`src/rtl/timer_device.sv`:
```
// timer_device: memory-mapped down-counting timer with one-shot or auto-reload interrupt.
// Define TIMER_IRQ_MASK_EN to make CTRL[3] a stored interrupt mask gating IRQ.
module timer_device #(
  parameter logic [31:0] PRESET_RST = 32'h0000_0000
) (
  input  logic        clk,
  input  logic        reset,
  input  logic [31:2] Addr,
  input  logic [31:0] WD,
  input  logic        WE,
  output logic [31:0] RD,
  output logic        IRQ
);
`ifdef TIMER_IRQ_MASK_EN
  localparam logic [3:0] CTRL_MASK = 4'hf;
`else
  localparam logic [3:0] CTRL_MASK = 4'h7;
`endif
  typedef enum logic [1:0] {IDLE, LOAD, CNT, INT} state_t;
  state_t state, state_nx;
  logic [3:0] ctrl;
  logic [31:0] preset, count, count_nx;
  logic irq_flag, flag_nx, en_clr, ctrl_we, preset_we;
  logic unused;
  assign unused = ^{Addr[31:4], WD[31:4]};
  assign ctrl_we = WE && Addr[3:2] == 2'b00;
  assign preset_we = WE && Addr[3:2] == 2'b01;
  always_comb begin
    state_nx = state;
    count_nx = count;
    flag_nx = irq_flag;
    en_clr = 1'b0;
    case (state)
      IDLE: state_nx = ctrl[0] ? LOAD : IDLE;
      LOAD: begin
        count_nx = preset;
        state_nx = CNT;
      end
      CNT: begin
        state_nx = !ctrl[0] ? IDLE : count > 32'd1 ? CNT : INT;
        count_nx = !ctrl[0] ? count : count > 32'd1 ? count - 32'd1 : 32'd0;
        flag_nx = irq_flag | (ctrl[0] && count <= 32'd1);
      end
      INT: begin
        state_nx = IDLE;
        flag_nx = ctrl[2:1] == 2'b01 ? 1'b0 : irq_flag;
        en_clr = ctrl[2:1] != 2'b01;
      end
    endcase
  end
  always_ff @(posedge clk or negedge reset)
    if (!reset) state <= IDLE;
    else state <= state_nx;
  // A CPU write to CTRL overrides the FSM's En clear and always drops the flag.
  always_ff @(posedge clk or negedge reset) begin
    if (!reset) begin
      ctrl <= 4'h0;
      preset <= PRESET_RST;
      count <= 32'h0;
      irq_flag <= 1'b0;
    end else begin
      count <= count_nx;
      if (preset_we) preset <= WD;
      if (ctrl_we) begin
        ctrl <= WD[3:0] & CTRL_MASK;
        irq_flag <= 1'b0;
      end else begin
        ctrl[0] <= ctrl[0] & ~en_clr;
        irq_flag <= flag_nx;
      end
    end
  end
  always_comb
    RD = Addr[3:2] == 2'b00 ? {28'h0, ctrl} :
         Addr[3:2] == 2'b01 ? preset :
         Addr[3:2] == 2'b10 ? count : 32'h0;
`ifdef TIMER_IRQ_MASK_EN
  assign IRQ = irq_flag & ctrl[3];
`else
  assign IRQ = irq_flag;
`endif
endmodule

```
`config.mk`:
```
export PLATFORM = ihp-sg13g2
export DESIGN_NAME = timer_device
export DESIGN_NICKNAME = d
export VERILOG_FILES = /design/src/rtl/timer_device.sv
export SDC_FILE = /design/constraint.sdc
export NUM_CORES = 1
export LEC_CHECK = 0
export BUFFER_PORTS_ARGS = -buffer_cell sg13g2_buf_2
export CAP_MARGIN = 25
export CORE_ASPECT_RATIO = 0.5
export CORE_UTILIZATION = 59
export CTS_BUF_LIST = sg13g2_buf_16
export CTS_CLUSTER_DIAMETER = 150
export DETAILED_ROUTE_END_ITERATION = 8
export PLACE_DENSITY = 0.84
export SETUP_SLACK_MARGIN = 0.05
export SLEW_MARGIN = 10
export SYNTH_ARGS = -nofsm -noshare
export SYNTH_HDL_FRONTEND = slang
export SYNTH_SLANG_ARGS = --single-unit
```
`constraint.sdc`:
```
create_clock -name clk -period 2.14 [get_ports clk]
set_input_delay 0.321 -clock clk [delete_from_list [all_inputs] [get_ports clk]]
set_output_delay 0.321 -clock clk [all_outputs]
set_load 0.03 [all_outputs]
```
==> results of run 1 <==
sequential cells by signal (all words and copies together) (netlist names):
name,cells
ctrl,3
preset,32
IRQ,1
count,32
state,2
placed cells by master, fill, tap and decap left out:
cell type,netlist,routed
a22oi_1,54,54
nand3b_1,6,6
o21ai_1,45,45
buf_2,3,74
or2_1,2,2
and2_1,6,6
nor2_1,26,26
nand3_1,18,18
dfrbpq_1,70,70
nor3_1,31,31
buf_16,0,17
inv_1,42,52
nor2b_1,7,7
nor4_2,4,4
nand2b_1,8,8
nand4_1,4,4
nor4_1,4,4
nand2_1,16,16
a21o_1,1,1
a221oi_1,1,1
nor3_2,1,1
mux2_1,35,35
or3_1,2,2
buf_1,26,46
a21oi_1,13,13
power by group through the flow:
stage | combinational, W | clock (W) | sequential [W]
floorplan | 0.000960 | 0 | 0.00255
global placement | 0.00123 | 0 | 0.00263
detailed placement | 0.00127 | 0 | 0.00264
CTS | 0.00130 | 0.00163 | 0.00264
global route | 0.00146 | 0.00169 | 0.00269
finish | 0.00131 | 0.00161 | 0.00264
stage by stage:
stage	area [sq um]	hold slack, ns	std cells	setup WS, ns
finish	8510	0.293	543	0.250
global route	8510	0.237	543	0.0879
CTS	8510	0.281	543	0.295
detailed placement	7690	0.305	516	0.381
global placement	7690	0.302	516	0.415
floorplan	6960	0.282	429	0.681
cell type report:
class                      count  area [sq um]  area share [%]
clock inverter                10          54.4           0.639
inverter                      42           229            2.68
timing repair buffer         120          1010            11.8
sequential                    70          3430            40.3
clock buffer                  17           771            9.06
multi-input combinational    284          3030            35.5
per-layer routing:
metal	up-vias	wire length, um
Metal1	1804	-
Metal2	1567	7140
Metal3	165	6390
Metal4	6	1030
Metal5	-	62
cell usage after synthesis (all sizes together):
library cell and number:
a21oi 13, nor3 32, a21o 1, o21ai 45, or2 2, dfrbpq 70, a22oi 54, nand3b 6
nand3 18, nor2b 7, nor4 8, inv 42, mux2 35, nand4 4, nand2 16, a221oi 1
nor2 26, and2 6, or3 2, nand2b 8, buf 33
kinds of logic (layout without fill, tap and decap cells):
group | Yosys count | count (layout)
compound gates | 114 | 114
mux | 35 | 35
simple gates | 135 | 135
buf+inv | 75 | 189
flops | 70 | 70
worst min-delay path by stage:
stage,startpoint,to,slack [ns],cells after the start
2_1_floorplan,count[19],count[19],0.28,2
3_3_place_gp,IRQ,IRQ,0.30,2
3_5_place_dp,IRQ,IRQ,0.31,2
4_1_cts,WD[9],preset[9],0.28,2
5_1_grt,WD[16],preset[16],0.24,2
6_report,WD[19],preset[19],0.29,2
worst max-delay path, delay by kind of cell, from the launching register on:
kind | cells | cell delay (ns)
and+or+nand+nor | 5 | 1.01
buffers and inverters | 2 | 0.43
DFF | 1 | 0.21
AOI/OAI and AO/OA | 1 | 0.09
==> report_table.html, run 1 <==
<table>
<tr><th>Metric</th><th>Value</th></tr>
<tr><th colspan="2">Power and ir drop</th></tr>
<tr><td>Internal power</td><td>0.00402 W</td></tr>
<tr><td>Sw Ratio</td><td>27.9%</td></tr>
<tr><td>Power, Total</td><td>0.00557 W</td></tr>
<tr><td>Clock network fraction of design power</td><td>28.9%</td></tr>
<tr><td>Maximum resistive drop on vdd</td><td>21.6 mV</td></tr>
<tr><td>Power spent charging and discharging nets</td><td>0.00155 W</td></tr>
<tr><td>Combinational cell fraction of total power</td><td>23.6%</td></tr>
<tr><td>Power density over cell area</td><td>654 nW/um^2</td></tr>
<tr><td>Static leakage</td><td>221 nW</td></tr>
<tr><td>Portion of total power attributed to sequential cells</td><td>47.5%</td></tr>
<tr><th colspan="2">Floorplanning</th></tr>
<tr><td>Ports placed on the boundary</td><td>98</td></tr>
<tr><td>Standard-cell rows</td><td>19</td></tr>
<tr><td>Std-Cell Core Area</td><td>11000 sq um</td></tr>
<tr><td>Initial Utilization</td><td>63.3%</td></tr>
<tr><td>Die Ht</td><td>112 um</td></tr>
<tr><td>Floorplan die area</td><td>21100 sq um</td></tr>
<tr><td>Die span in x</td><td>189 um</td></tr>
<tr><td>Number of well-tap cells placed</td><td>0</td></tr>
<tr><th colspan="2">Critical path</th></tr>
<tr><td>Category of the critical setup timing path</td><td>reg2reg</td></tr>
<tr><td>Critical path fanouts, max</td><td>8</td></tr>
<tr><td>Capturing point of the worst reg2reg path</td><td>count[24]</td></tr>
<tr><td>Crit path capture</td><td>count[24]</td></tr>
<tr><td>Critical-path cell with the highest stage delay</td><td>nor4_2</td></tr>
<tr><td>Cells traversed along the worst timing path</td><td>nor4_2 -&gt; nand4_1 -&gt; nor4_2 -&gt; buf_1 -&gt; buf_1 -&gt; nor3_1 -&gt; o21ai_1 -&gt; nand3_1</td></tr>
<tr><td>WP data arrival</td><td>1.97 ns</td></tr>
<tr><td>Critical Path Max Stage Delay</td><td>0.32 ns</td></tr>
<tr><td>Crit path required time</td><td>2.22 ns</td></tr>
<tr><td>Kind of launch point of the worst setup path</td><td>register</td></tr>
<tr><td>Number of cells on the worst reg-to-reg path</td><td>8</td></tr>
<tr><td>Kind of end point of the critical path</td><td>register</td></tr>
<tr><td>Reg-to-reg slack, setup</td><td>0.25 ns</td></tr>
<tr><td>First element of the critical path</td><td>count[10]</td></tr>
<tr><td>Origin of the critical flop-to-flop path</td><td>count[10]</td></tr>
<tr><th colspan="2">STA</th></tr>
<tr><td>Total of endpoints with negative setup slack in the final report</td><td>0</td></tr>
<tr><td>Clock skew</td><td>0.0146 ns</td></tr>
<tr><td>Fmax</td><td>529 MHz</td></tr>
<tr><td>Setup repair after global routing missed its margin</td><td>false</td></tr>
<tr><td>Shortest clock period the worst path allows after layout</td><td>1.89 ns</td></tr>
<tr><td>Hold Vio Cnt, Final</td><td>0</td></tr>
<tr><td>Slew at the pin with the worst max-slew slack</td><td>0.406 ns</td></tr>
<tr><td>Post-route fraction of the period consumed by the critical path</td><td>88.3%</td></tr>
<tr><td>Number of max-fanout violations in the final report</td><td>1</td></tr>
<tr><td>Sum of negative setup slack</td><td>0 ns</td></tr>
<tr><td>Max-slew headroom at the worst pin</td><td>83.8%</td></tr>
<tr><td>Number of max-slew violations in the final report</td><td>0</td></tr>
<tr><th colspan="2">GRT</th></tr>
<tr><td>Remaining Overflow, GRT</td><td>0</td></tr>
<tr><td>GRT Resource Usage Total</td><td>9.75%</td></tr>
<tr><td>Top Usage Layer GRT</td><td>Metal2</td></tr>
<tr><td>Grt Metal4 use</td><td>0.594%</td></tr>
<tr><td>Pin count of the biggest net entering global routing</td><td>17</td></tr>
<tr><td>Number of antenna violations at the first check in global routing</td><td>0</td></tr>
<tr><td>Metal3 Track Usage GR</td><td>15.1%</td></tr>
<tr><td>Metal2 global-route usage</td><td>24.6%</td></tr>
<tr><td>Vias in the first global route</td><td>3641</td></tr>
<tr><td>Global-route wire length before repair</td><td>23.5 mm</td></tr>
<tr><th colspan="2">Synthesis</th></tr>
<tr><td>Complex-gate fraction of the synthesized area</td><td>16.4%</td></tr>
<tr><td>Share of synthesized cell area in and, or, nand and nor gates</td><td>18.0%</td></tr>
<tr><td>Unique masters post-synth</td><td>25</td></tr>
<tr><td>Share of synthesized area occupied by flip-flops and latches</td><td>49.3%</td></tr>
<tr><td>Gate Count Post-Synth</td><td>429</td></tr>
<tr><td>Synthesis-stage register bit count</td><td>70</td></tr>
<tr><td>Share of Yosys cell area claimed by the top area cell type</td><td>49.3%</td></tr>
<tr><td>Leading area contributor after synthesis</td><td>dfrbpq_1</td></tr>
<tr><td>Yosys warns</td><td>1</td></tr>
<tr><td>Post-synthesis mux area share</td><td>9.13%</td></tr>
<tr><td>Post-synthesis share of cell area spent on xor and xnor gates</td><td>0%</td></tr>
<tr><td>Mean Syn Cell Area</td><td>16.2 sq um</td></tr>
<tr><td>Leading post-synthesis cells by cell area</td><td>dfrbpq_1, mux2_1, a22oi_1, o21ai_1, nor3_1</td></tr>
<tr><td>Syn nets</td><td>494</td></tr>
<tr><td>Cell area after synthesis</td><td>6960 sq um</td></tr>
<tr><td>Largest family of logic cells by synthesized area</td><td>simple AND/OR/NAND/NOR gates</td></tr>
<tr><th colspan="2">Clock tree</th></tr>
<tr><td>Clock root buffer</td><td>buf_16</td></tr>
<tr><td>CTS tree</td><td>built</td></tr>
<tr><td>Number of CTS-inserted buffers</td><td>17</td></tr>
<tr><td>Post-CTS sizing</td><td>0</td></tr>
<tr><td>Hold bufs inserted after CTS</td><td>0</td></tr>
<tr><td>Longest Clk Path Bufs</td><td>2</td></tr>
<tr><td>H-tree depth reported by CTS</td><td>4</td></tr>
<tr><td>Insertion delay to the later sink of the worst-skew pair</td><td>0.22 ns</td></tr>
<tr><td>CTS sink cnt</td><td>70</td></tr>
<tr><td>Number of setup buffers added after CTS</td><td>0</td></tr>
<tr><td>Clock transition time at the flip-flop clock pins of the worst setup and hold paths</td><td>0.02 ns</td></tr>
<tr><th colspan="2">Run</th></tr>
<tr><td>Max Cap Viol</td><td>0</td></tr>
<tr><th colspan="2">Final layout</th></tr>
<tr><td>Core Util, Final</td><td>77.4%</td></tr>
<tr><td>Fraction of final layout cells sized beyond drive strength 1</td><td>17.7%</td></tr>
<tr><td>Diode insertion count for antenna repair</td><td>0</td></tr>
<tr><td>Final-stage net count</td><td>600</td></tr>
<tr><td>Filler cell count</td><td>455</td></tr>
<tr><td>Area Growth Syn to Fin</td><td>22.4%</td></tr>
<tr><th colspan="2">Outcome</th></tr>
<tr><td>Run status</td><td>finished, violations left</td></tr>
<tr><td>Violated checks</td><td>max-fanout violations</td></tr>
<tr><th colspan="2">Drt</th></tr>
<tr><td>Ratio of routed vias to standard cells</td><td>6.52</td></tr>
<tr><td>Iter 0 DRT Violations</td><td>303</td></tr>
<tr><td>Drt total wl</td><td>14.6 mm</td></tr>
<tr><td>Remaining number of nets flagged by the antenna check after routing</td><td>0</td></tr>
<tr><td>Number of design rule violations left after detail routing</td><td>0</td></tr>
<tr><td>DRT Pass-1 Iters</td><td>4</td></tr>
<tr><td>Routed vias</td><td>3542</td></tr>
<tr><td>Wirelength per Cell</td><td>26.9 um</td></tr>
<tr><th colspan="2">Place</th></tr>
<tr><td>HPWL after detailed placement</td><td>10.7 mm</td></tr>
<tr><td>Final weighted congestion in routability-driven placement</td><td>0.484</td></tr>
<tr><td>Count of input and output buffers</td><td>69</td></tr>
<tr><th colspan="2">Hold path</th></tr>
<tr><td>Worst min-delay path category</td><td>in2reg</td></tr>
</table>
Power figures use the tool's default switching activity.
==> inputs of run 2 (changes only) <==
--- a/config.mk
+++ b/config.mk
@@ -7,7 +7,8 @@
 export LEC_CHECK = 0
 export BUFFER_PORTS_ARGS = -buffer_cell sg13g2_buf_2
 export CAP_MARGIN = 25
-export CORE_ASPECT_RATIO = 0.5
+export CORE_ASPECT_RATIO = 1.5
+export CORE_MARGIN = 20
 export CORE_UTILIZATION = 59
 export CTS_BUF_LIST = sg13g2_buf_16
 export CTS_CLUSTER_DIAMETER = 150
==> report_table.html, run 2 (synthesis gave the netlist of run 1 again) <==
<table>
<tr><th>Metric</th><th>Value</th></tr>
<tr><th colspan="2">Final layout</th></tr>
<tr><td>Most common cell after layout, fill and taps aside</td><td>buf_2</td></tr>
<tr><td>Post-route cell area</td><td>8530 sq um</td></tr>
<tr><td>Area Growth Syn to Fin</td><td>22.6%</td></tr>
<tr><td>Fraction of final layout cells sized beyond drive strength 1</td><td>17.4%</td></tr>
<tr><td>Diode insertion count for antenna repair</td><td>0</td></tr>
<tr><td>Most frequent cells in the layout</td><td>buf_2, dfrbpq_1, a22oi_1, inv_1, buf_1</td></tr>
<tr><td>Final-stage net count</td><td>602</td></tr>
<tr><td>Leading registers by flop count</td><td>count: 32 flops, preset: 32 flops, ctrl: 3 flops</td></tr>
<tr><th colspan="2">Floorplanning</th></tr>
<tr><td>Die Ht</td><td>173 um</td></tr>
<tr><td>Die span in x</td><td>129 um</td></tr>
<tr><td>Floorplan die area</td><td>22300 sq um</td></tr>
<tr><td>Number of well-tap cells placed</td><td>0</td></tr>
<tr><td>Initial Utilization</td><td>61.3%</td></tr>
<tr><td>Ports placed on the boundary</td><td>98</td></tr>
<tr><td>Standard-cell rows</td><td>34</td></tr>
<tr><td>Std-Cell Core Area</td><td>11400 sq um</td></tr>
<tr><th colspan="2">Critical path</th></tr>
<tr><td>WP data arrival</td><td>1.95 ns</td></tr>
<tr><td>Origin of the critical flop-to-flop path</td><td>count[10]</td></tr>
<tr><td>Category of the critical setup timing path</td><td>reg2reg</td></tr>
<tr><td>Largest delay contributor family on the critical path</td><td>simple AND/OR/NAND/NOR gates</td></tr>
<tr><td>Number of cells on the worst reg-to-reg path</td><td>8</td></tr>
<tr><td>Critical path fanouts, max</td><td>8</td></tr>
<tr><td>Critical-path cell with the highest stage delay</td><td>nor4_2</td></tr>
<tr><td>Kind of launch point of the worst setup path</td><td>register</td></tr>
<tr><td>Crit path required time</td><td>2.23 ns</td></tr>
<tr><td>Buffer and inverter count on the worst path</td><td>2</td></tr>
<tr><td>Critical Path Max Stage Delay</td><td>0.36 ns</td></tr>
<tr><td>Kind of end point of the critical path</td><td>register</td></tr>
<tr><td>Reg-to-reg slack, setup</td><td>0.27 ns</td></tr>
<tr><td>Cells traversed along the worst timing path</td><td>nor4_2 -&gt; nand4_1 -&gt; nor4_2 -&gt; buf_1 -&gt; buf_1 -&gt; nor3_1 -&gt; o21ai_1 -&gt; nand3_1</td></tr>
<tr><td>Capturing point of the worst reg2reg path</td><td>count[6]</td></tr>
<tr><th colspan="2">STA</th></tr>
<tr><td>Number of max-fanout violations in the final report</td><td>1</td></tr>
<tr><td>Total of endpoints with negative setup slack in the final report</td><td>0</td></tr>
<tr><td>Setup repair after global routing missed its margin</td><td>false</td></tr>
<tr><td>Number of max-slew violations in the final report</td><td>0</td></tr>
<tr><td>Slew at the pin with the worst max-slew slack</td><td>0.369 ns</td></tr>
<tr><td>Clock skew</td><td>0.00887 ns</td></tr>
<tr><td>Post-route fraction of the period consumed by the critical path</td><td>87.4%</td></tr>
<tr><td>Shortest clock period the worst path allows after layout</td><td>1.87 ns</td></tr>
<tr><td>Worst-case setup margin in the final layout</td><td>0.271 ns</td></tr>
<tr><td>Sum of negative setup slack</td><td>0 ns</td></tr>
<tr><td>Fmax</td><td>535 MHz</td></tr>
<tr><td>Hold Vio Cnt, Final</td><td>0</td></tr>
<tr><td>Max-slew headroom at the worst pin</td><td>85.3%</td></tr>
<tr><th colspan="2">Outcome</th></tr>
<tr><td>Run status</td><td>finished, violations left</td></tr>
<tr><td>Violated checks</td><td>max-fanout violations</td></tr>
<tr><th colspan="2">Clock tree</th></tr>
<tr><td>H-tree depth reported by CTS</td><td>4</td></tr>
<tr><td>Number of setup buffers added after CTS</td><td>0</td></tr>
<tr><td>Number of CTS-inserted buffers</td><td>17</td></tr>
<tr><td>Clock transition time at the flip-flop clock pins of the worst setup and hold paths</td><td>0.02 ns</td></tr>
<tr><td>CTS tree</td><td>built</td></tr>
<tr><td>Clock root buffer</td><td>buf_16</td></tr>
<tr><td>Longest Clk Path Bufs</td><td>2</td></tr>
<tr><td>Post-CTS sizing</td><td>0</td></tr>
<tr><td>Hold bufs inserted after CTS</td><td>0</td></tr>
<tr><td>Insertion delay to the later sink of the worst-skew pair</td><td>0.21 ns</td></tr>
<tr><td>CTS sink cnt</td><td>70</td></tr>
<tr><th colspan="2">Drt</th></tr>
<tr><td>Drt total wl</td><td>15.3 mm</td></tr>
<tr><td>Wirelength per Cell</td><td>28.0 um</td></tr>
<tr><td>DRT Pass-1 Iters</td><td>5</td></tr>
<tr><td>Number of design rule violations left after detail routing</td><td>0</td></tr>
<tr><td>Remaining number of nets flagged by the antenna check after routing</td><td>0</td></tr>
<tr><td>Ratio of routed vias to standard cells</td><td>6.81</td></tr>
<tr><td>Iter 0 DRT Violations</td><td>241</td></tr>
<tr><td>Routed vias</td><td>3712</td></tr>
<tr><th colspan="2">GRT</th></tr>
<tr><td>Number of antenna violations at the first check in global routing</td><td>0</td></tr>
<tr><td>GRT Resource Usage Total</td><td>9.69%</td></tr>
<tr><td>Vias in the first global route</td><td>3518</td></tr>
<tr><td>Global-route wire length before repair</td><td>24.1 mm</td></tr>
<tr><td>Remaining Overflow, GRT</td><td>0</td></tr>
<tr><td>Pin count of the biggest net entering global routing</td><td>17</td></tr>
<tr><th colspan="2">Place</th></tr>
<tr><td>Final weighted congestion in routability-driven placement</td><td>0.493</td></tr>
<tr><td>Post-place instance area</td><td>7700 sq um</td></tr>
<tr><td>Count of input and output buffers</td><td>69</td></tr>
<tr><td>Post-place setup slack</td><td>0.332 ns</td></tr>
<tr><td>HPWL after detailed placement</td><td>11.6 mm</td></tr>
<tr><th colspan="2">Hold path</th></tr>
<tr><td>Number of instances on the worst hold path</td><td>2</td></tr>
<tr><td>Worst min-delay path category</td><td>in2reg</td></tr>
<tr><td>Origin of the worst min-delay path</td><td>WD[23]</td></tr>
<tr><td>Terminating pin of the worst hold path</td><td>preset[23]</td></tr>
<tr><th colspan="2">Power and ir drop</th></tr>
<tr><td>Static leakage</td><td>243 nW</td></tr>
<tr><td>Maximum resistive drop on vdd</td><td>6.82 mV</td></tr>
<tr><td>Power density over cell area</td><td>658 nW/um^2</td></tr>
<tr><th colspan="2">Run</th></tr>
<tr><td>Max Cap Viol</td><td>0</td></tr>
</table>
[run 2: cell count changes in the layout (fill, tap and decap cells not counted)]
cell,previous run,this run
buf_1,46,49
buf_2,74,73
[run 2: per-layer routing]
metal / global-route usage (%) / vias up / wire, um
Metal1: - / 1814 / -
Metal5: 0 / - / 25
Metal2: 28.1 / 1700 / 8940
Metal3: 12.0 / 195 / 5350
Metal4: 0.223 / 3 / 967
[run 2: final cells by class]
type | instances | area, sq um
flip-flops and latches | 70 | 3430
multi-input cells | 284 | 3030
fillers | 484 | 2820
repair buffers | 122 | 1020
clock buffers | 17 | 771
inverters | 42 | 229
clock inverters | 10 | 54.4
[run 2: worst max path at each step]
stage	start	slack, ns	endpoint	cells past startpoint
6_report	count[10]	0.27	count[6]	8
5_1_grt	count[10]	0.14	count[6]	8
4_1_cts	count[10]	0.29	count[6]	8
3_5_place_dp	count[10]	0.33	count[6]	8
3_3_place_gp	count[10]	0.35	count[6]	8
2_1_floorplan	Addr[3]	0.68	RD[21]	6
[run 2: power breakdown]
group | internal, W | switching [W] | total, W
Combinational | 0.000515 | 0.000817 | 0.00133
Clock | 0.00116 | 0.000473 | 0.00163
Sequential | 0.00235 | 0.000301 | 0.00265
[run 2: stage by stage]
step / util, % / power [W] / hold slack (ns) / cells
2_1_floorplan: - / 0.00351 / 0.282 / 429
3_3_place_gp: 67.9 / 0.00388 / 0.300 / 518
3_5_place_dp: 67.9 / 0.00395 / 0.298 / 518
4_1_cts: 75.1 / 0.00561 / 0.283 / 545
5_1_grt: 75.1 / 0.00585 / 0.278 / 545
6_report: 75.1 / 0.00562 / 0.298 / 545
[run 2: worst reg2reg max path, stage delays in order, from the launching register on]
cell and delay, ns:
dfrbpq_1 0.21, nor4_2 0.24, nand4_1 0.27, nor4_2 0.37, buf_1 0.23, buf_1 0.17
nor3_1 0.08, o21ai_1 0.10, nand3_1 0.08
